File: src/rtl/bus_drive_decoder_if.sv
`default_nettype none
// ============================================================================
// Module      : bus_drive_decoder_if
// Description : Handshake and drive-enable bundle between the control unit
//               (master) and the bus drive decoder (slave).
//   req         : request to drive src_code (master -> slave)
//   src_code    : 5-bit bus source code, 31 = none (master -> slave)
//   release_req : request to end the current drive (master -> slave)
//   busy        : decoder is committed to a request (slave -> master)
//   grant       : one-cycle pulse on first driving cycle (slave -> master)
//   drive_en    : one-hot tri-state drive enable, or zero (slave -> master)
//   err         : one-cycle pulse for an invalid request code (slave -> master)
// Revision    : 1.0 - initial release
// ============================================================================
interface bus_drive_decoder_if;
  logic        req;
  logic [4:0]  src_code;
  // "release" is a reserved word, hence the _req suffix.
  logic        release_req;
  logic        busy;
  logic        grant;
  logic [31:0] drive_en;
  logic        err;

  modport master (
    output req,
    output src_code,
    output release_req,
    input  busy,
    input  grant,
    input  drive_en,
    input  err
  );

  modport slave (
    input  req,
    input  src_code,
    input  release_req,
    output busy,
    output grant,
    output drive_en,
    output err
  );
endinterface
`default_nettype wire

File: src/rtl/bus_drive_decoder.sv
`default_nettype none
// ============================================================================
// Module      : bus_drive_decoder
// Description : Registered 5-to-32 bus-source decoder. Turns an accepted
//               source code into a one-hot drive enable for the shared bus,
//               with break-before-make dead cycles, a minimum drive time and a
//               request/release handshake.
// Ports       :
//   clock : rising-edge clock
//   clear : asynchronous active-low reset
//   bus   : bus_drive_decoder_if.slave (req, src_code, release_req,
//           busy, grant, drive_en, err)
// Revision    : 1.0 - initial release
// ============================================================================
module bus_drive_decoder #(
  parameter int NUM_SOURCES = 24,  // valid codes are 0..NUM_SOURCES-1 (1..31)
  parameter int GAP_CYCLES  = 1,   // dead cycles before a new drive (>=1)
  parameter int MIN_HOLD    = 1    // minimum drive cycles (>=1)
) (
  input  wire                 clock,
  input  wire                 clear,
  bus_drive_decoder_if.slave  bus
);

  localparam int c_GAP_W  = $clog2(GAP_CYCLES + 1);
  localparam int c_HOLD_W = $clog2(MIN_HOLD + 1);

  localparam logic [c_GAP_W-1:0]  c_GAP_LOAD  = c_GAP_W'(GAP_CYCLES);
  localparam logic [c_HOLD_W-1:0] c_HOLD_LOAD = c_HOLD_W'(MIN_HOLD);
  localparam logic [5:0]          c_NUM_SRC   = 6'(NUM_SOURCES);

  typedef enum logic [1:0] {
    ST_IDLE  = 2'd0,
    ST_GAP   = 2'd1,
    ST_DRIVE = 2'd2
  } state_t;

  state_t                r_state,   w_state;
  logic [4:0]            r_code,    w_code;
  logic [c_GAP_W-1:0]    r_gap,     w_gap;
  logic [c_HOLD_W-1:0]   r_hold,    w_hold;
  logic                  r_pending, w_pending;
  logic [31:0]           r_drive,   w_drive;
  logic                  r_busy,    w_busy;
  logic                  r_grant,   w_grant;
  logic                  r_err,     w_err;

  logic                  w_code_ok;
  logic [c_HOLD_W-1:0]   w_hold_dec;

  // Code 31 ("none") is always >= NUM_SOURCES, so it is rejected here too.
  assign w_code_ok  = ({1'b0, bus.src_code} < c_NUM_SRC);

  // Saturating decrement: the hold counter parks at zero once satisfied.
  assign w_hold_dec = (r_hold == '0) ? '0 : (r_hold - c_HOLD_W'(1));

  // --------------------------------------------------------------------------
  // State and output registers
  // --------------------------------------------------------------------------
  always_ff @(posedge clock or negedge clear) begin
    if (!clear) begin
      r_state   <= ST_IDLE;
      r_code    <= '0;
      r_gap     <= '0;
      r_hold    <= '0;
      r_pending <= 1'b0;
      r_drive   <= '0;
      r_busy    <= 1'b0;
      r_grant   <= 1'b0;
      r_err     <= 1'b0;
    end else begin
      r_state   <= w_state;
      r_code    <= w_code;
      r_gap     <= w_gap;
      r_hold    <= w_hold;
      r_pending <= w_pending;
      r_drive   <= w_drive;
      r_busy    <= w_busy;
      r_grant   <= w_grant;
      r_err     <= w_err;
    end
  end

  // --------------------------------------------------------------------------
  // Next-state and next-output logic
  // --------------------------------------------------------------------------
  always_comb begin
    w_state   = r_state;
    w_code    = r_code;
    w_gap     = r_gap;
    w_hold    = r_hold;
    w_pending = r_pending;
    w_drive   = r_drive;
    w_busy    = r_busy;
    w_grant   = 1'b0;
    w_err     = 1'b0;

    unique case (r_state)
      ST_IDLE: begin
        // release_req has no meaning here and is ignored.
        if (bus.req) begin
          if (w_code_ok) begin
            w_code  = bus.src_code;
            w_gap   = c_GAP_LOAD;
            w_state = ST_GAP;
            w_busy  = 1'b1;
          end else begin
            w_err = 1'b1;
          end
        end
      end

      ST_GAP: begin
        if (bus.release_req) begin
          // Abort before anything has been driven: no grant is issued.
          w_state = ST_IDLE;
          w_busy  = 1'b0;
          w_gap   = '0;
        end else if (r_gap <= c_GAP_W'(1)) begin
          // This edge takes the gap counter to zero: start driving now so
          // the driver appears GAP_CYCLES edges after acceptance.
          w_state   = ST_DRIVE;
          w_gap     = '0;
          w_drive   = 32'd1 << r_code;
          w_grant   = 1'b1;
          w_hold    = c_HOLD_LOAD;
          w_pending = 1'b0;
        end else begin
          w_gap = r_gap - c_GAP_W'(1);
        end
      end

      ST_DRIVE: begin
        // Exit on the edge where the hold counter reaches (or sits at) zero,
        // so the bus is driven for at least MIN_HOLD cycles. A pending
        // release takes priority over any req presented at the same time.
        if ((w_hold_dec == '0) && (bus.release_req || r_pending)) begin
          w_state   = ST_IDLE;
          w_drive   = '0;
          w_busy    = 1'b0;
          w_hold    = '0;
          w_pending = 1'b0;
        end else begin
          w_hold    = w_hold_dec;
          w_pending = r_pending | bus.release_req;
        end
      end

      default: begin
        w_state   = ST_IDLE;
        w_drive   = '0;
        w_busy    = 1'b0;
        w_gap     = '0;
        w_hold    = '0;
        w_pending = 1'b0;
      end
    endcase
  end

  assign bus.busy     = r_busy;
  assign bus.grant    = r_grant;
  assign bus.drive_en = r_drive;
  assign bus.err      = r_err;

endmodule
`default_nettype wire

File: src/flat_wrapper.sv
// flat-port wrapper written by rule: the top's interface ports become plain ports
module bus_drive_decoder_flat 
#(
  parameter int NUM_SOURCES = 24,                                             
  parameter int GAP_CYCLES  = 1,                                          
  parameter int MIN_HOLD    = 1                                 
)
  (clock, clear, bus_req, bus_src_code, bus_release_req, bus_busy, bus_grant, bus_drive_en, bus_err);
  bus_drive_decoder_if bus_i ();
  input  wire clock;
  input  wire clear;
  input wire logic [$bits(bus_i.req)-1:0] bus_req;
  input wire logic [$bits(bus_i.src_code)-1:0] bus_src_code;
  input wire logic [$bits(bus_i.release_req)-1:0] bus_release_req;
  output wire logic [$bits(bus_i.busy)-1:0] bus_busy;
  output wire logic [$bits(bus_i.grant)-1:0] bus_grant;
  output wire logic [$bits(bus_i.drive_en)-1:0] bus_drive_en;
  output wire logic [$bits(bus_i.err)-1:0] bus_err;
  assign bus_i.req = bus_req;
  assign bus_i.src_code = bus_src_code;
  assign bus_i.release_req = bus_release_req;
  assign bus_busy = bus_i.busy;
  assign bus_grant = bus_i.grant;
  assign bus_drive_en = bus_i.drive_en;
  assign bus_err = bus_i.err;
  bus_drive_decoder #(.NUM_SOURCES(NUM_SOURCES), .GAP_CYCLES(GAP_CYCLES), .MIN_HOLD(MIN_HOLD)) u_core (.clock(clock), .clear(clear), .bus(bus_i));
endmodule
File: config.mk
export PLATFORM = asap7
export DESIGN_NAME = bus_drive_decoder_flat
export DESIGN_NICKNAME = d
export VERILOG_FILES = /design/src/rtl/bus_drive_decoder_if.sv /design/src/rtl/bus_drive_decoder.sv /design/src/flat_wrapper.sv
export SDC_FILE = /design/constraint.sdc
export NUM_CORES = 1
export LEC_CHECK = 0
export ABC_AREA = 1
export BUFFER_PORTS_ARGS = -buffer_cell BUFx2_ASAP7_75t_R
export CAP_MARGIN = 20
export CORE_MARGIN = 1.5
export CORE_UTILIZATION = 62
export CORNER = BC
export CTS_BUF_LIST = BUFx2_ASAP7_75t_R
export DETAILED_ROUTE_END_ITERATION = 7
export PLACE_DENSITY = 0.88
export SLEW_MARGIN = 30
export SYNTH_ARGS = -nofsm -noshare
export SYNTH_HDL_FRONTEND = slang
export SYNTH_SLANG_ARGS = --single-unit
File: constraint.sdc
# times in ps, capacitances in fF
create_clock -name clock -period 385 [get_ports clock]
set_input_delay 38.5 -clock clock [delete_from_list [all_inputs] [get_ports clock]]
set_output_delay 38.5 -clock clock [all_outputs]
set_load 1 [all_outputs]
==> results.yml <==
finish:
  drive_gt1_frac: 0.216
  area_growth_pct: 16.2
  regArea_um2: 15.9
  n_antenna_cell: 0
  final_cells: 344
  multi_input_area_um2: 12.3
  fin_area_um2: 37.5
  final_core_util: 0.744
  fin_nets: 300
  fill_cells: 265
critical_path:
  start_kind: "flop"
  crit_arrival_ps: 240
  end_kind: "flop"
  slowest_delay_ps: 60
  required_ps: 411
  cp_common_cell: "OAI21x1"
  crit_type: "flop to flop"
  worstPathCellList: "INVx3, NOR2x1, BUFx3, OAI21x1, OAI21x1"
  slowest_stage: "DFFASRHQNx1"
  cp_max_fo: 19
floorplan:
  core_um2: 50.4
  num_io_pins: 44
  rows: 26
  die_y_um: 10.2
  fp.dieArea_um2: 104
  initial_core_util: 0.640
  die_w_um: 10.2
placed_design:
  gp_congestion: 0.534
  placed_cell_area_um2: 36.9
  post-place-ws_ps: 180
  dp_hpwl_um: 441
  dp.cells: 336
  port-buffer-count: 43
sta:
  fmax_mhz: 4690
  fin_ws_ps: 172
  rsz0062_at_grt: "false"
  max_slew_margin: 0.530
  setup_viol: 0
  slew_violations: 0
  finalHoldViolations: 0
  fin_setup_tns_ps: 0
  post-route-period-util: 0.554
  period_minus_slack_ps: 213
  skew_ps: 4.15
  worstMarginPinSlew_ps: 150
power_and_ir_drop:
  internal-power_w: 0.000158
  p_sw_w: 0.000128
  p_clk_frac: 0.267
  power_density_mw_per_mm2: 7630
  seq_power_share: 0.460
  power_frac_comb: 0.273
  p_leak_nw: 16.5
  vdd_ir_drop_max_uv: 2240
  switching_share: 0.448
route:
  drt_iter0_markers: 43
  firstDrtPassIters: 4
  num_vias: 2100
  drc: 0
  wirelength_um: 564
  ant_nets: 0
  viasPerCell: 6.10
  post_drt_wl_per_cell_um: 1.64
run:
  max-cap-violations: 0
clock_network:
  root_buffer: "BUFx2"
  cts-buffers-inserted: 5
  cts-hold-fix-buffers: 0
  clk_path_buf_depth: 2
  clock_latency_ps: 41
  htreeDepth: 2
  cts_resized: 0
  clkTransAtPathRegs_ps: 29
  cts_setup_buffers: 0
  cts_tree: "done"
  clock_sinks: 42
global_route:
  grt_max_degree: 43
  overflow: 0
  grt_first_pass_wirelength_um: 945
  grt_pass1_vias: 2077
  grt_usage: 0.0722
logic_synthesis:
  synth.most_common_cell: "OAI21x1"
  synthTopCellsByCount: "68 x OAI21x1, 43 x INVx1, 42 x DFFASRHQNx1"
  ys_seq_area_frac: 0.493
  yosysWarnings: 1
  yosysUniqueCellTypes: 21
  synth_largest_area_cell: "DFFASRHQNx1"
  synth_flop_cell: "DFFASRHQNx1"
  avgSynthCellArea_um2: 0.151
  async_flop_share: 1.00
  synth_area_um2: 32.3
  ys_ff_latch: 42
  synthDominantCellAreaShare: 0.493
  synthCells: 214
  synth.top_cells.by_area: "DFFASRHQNx1 49%, OAI21x1 25%, INVx1 5.8%"
outcome:
  status: "completed"
worst_hold_path:
  hp-class: "primary input to flop"
-- logic make-up after synthesis --
logic type / after synthesis / synth area share
fa+ha+maj: 1 / 0.00407
simple gates: 36 / 0.117
other cells: 1 / 0.00136
flops: 42 / 0.493
compound gates: 72 / 0.260
buf+inv: 62 / 0.124
-- cell usage in the layout (no fill, tap or decap) --
cell         synthesis  routed
TIEHIx1              1      42
NAND2x2              1       1
OR4x1               14      14
INVx1               43      43
AND3x4               1       1
MAJx2                1       1
AND2x2               3       3
AOI21x1              4       4
BUFx3                2       1
INVx3                2       2
INVx4                0       1
OR4x2                1       1
AND3x1               5       5
NAND2x1              7       7
DFFASRHQNx1         42      42
OAI21x1             68      68
NOR2x1               1       1
INVx2                2       4
BUFx2                6      48
NAND3x1              3       3
-- path summary, 6_finish.rpt --
| path | from | end | slack (ps) | cells past startpoint |
|---|---|---|---|---|
| min in group asynchronous | clear | u_core.bus.drive_en[31]$_DFFE_PN0P_ | 18 | 1 |
| worst min-delay path | bus_src_code[0] | u_core.r_code[0]$_DFFE_PN0P_ | 10 | 3 |
| max in group asynchronous | clear | u_core.bus.drive_en[17]$_DFFE_PN0P_ | 339 | 1 |
| worst max register to register | u_core.r_state[0]$_DFFE_PN0P_ | u_core.bus.drive_en[25]$_DFFE_PN0P_ | 172 | 5 |
| worst max-delay path | u_core.r_state[0]$_DFFE_PN0P_ | u_core.bus.drive_en[25]$_DFFE_PN0P_ | 172 | 5 |
| worst min register to register | u_core.bus.busy$_DFFE_PN0P_ | u_core.bus.busy$_DFFE_PN0P_ | 41 | 1 |
-- critical path, delay by kind of cell, from the launching register on --
kind                   cells  cell delay (ps)
AOI/OAI and AO/OA          2               22
buffers and inverters      2               56
and+or+nand+nor            1               50
DFF                        1               60
-- power groups by stage --
stage	clock (W)	sequential, W	combinational (W)
finish	0.0000765	0.000132	0.0000782
global route	0.0000823	0.000132	0.0000825
CTS	0.0000774	0.000131	0.0000783
detailed placement	0	0.000135	0.0000782
global placement	0	0.000134	0.0000771
floorplan	0	0.000124	0.0000819
-- area by class of cell --
type | instances | share of cell area
Multi-Input combinational cell | 109 | 0.328
Inverter | 47 | 0.0571
Tie cell | 42 | 0.0490
Clock buffer | 5 | 0.00972
Clock inverter | 3 | 0.00544
Tap cell | 52 | 0.0404
Timing Repair Buffer | 44 | 0.0859
Sequential cell | 42 | 0.424
-- layer usage --
metal	track usage	wire length [um]
M2	0.141	172
M3	0.162	316
M4	0.0223	51
M5	0.0231	23
M6	0	0
M7	0	0
-- sequential cells by signal, indices dropped and copies added (netlist names) --
register,count
u_core.bus.busy,1
u_core.bus.drive_en,32
u_core.bus.err,1
u_core.bus.grant,1
u_core.r_code,5
u_core.r_state,2
-- stage by stage --
stage	total power (W)	hold WS [ps]
global route	0.000297	7.41
finish	0.000286	10.5
floorplan	0.000206	21.6
global placement	0.000211	39.6
detailed placement	0.000213	40.2
CTS	0.000287	10.0
Note: power is estimated with default switching activity, not from simulation.
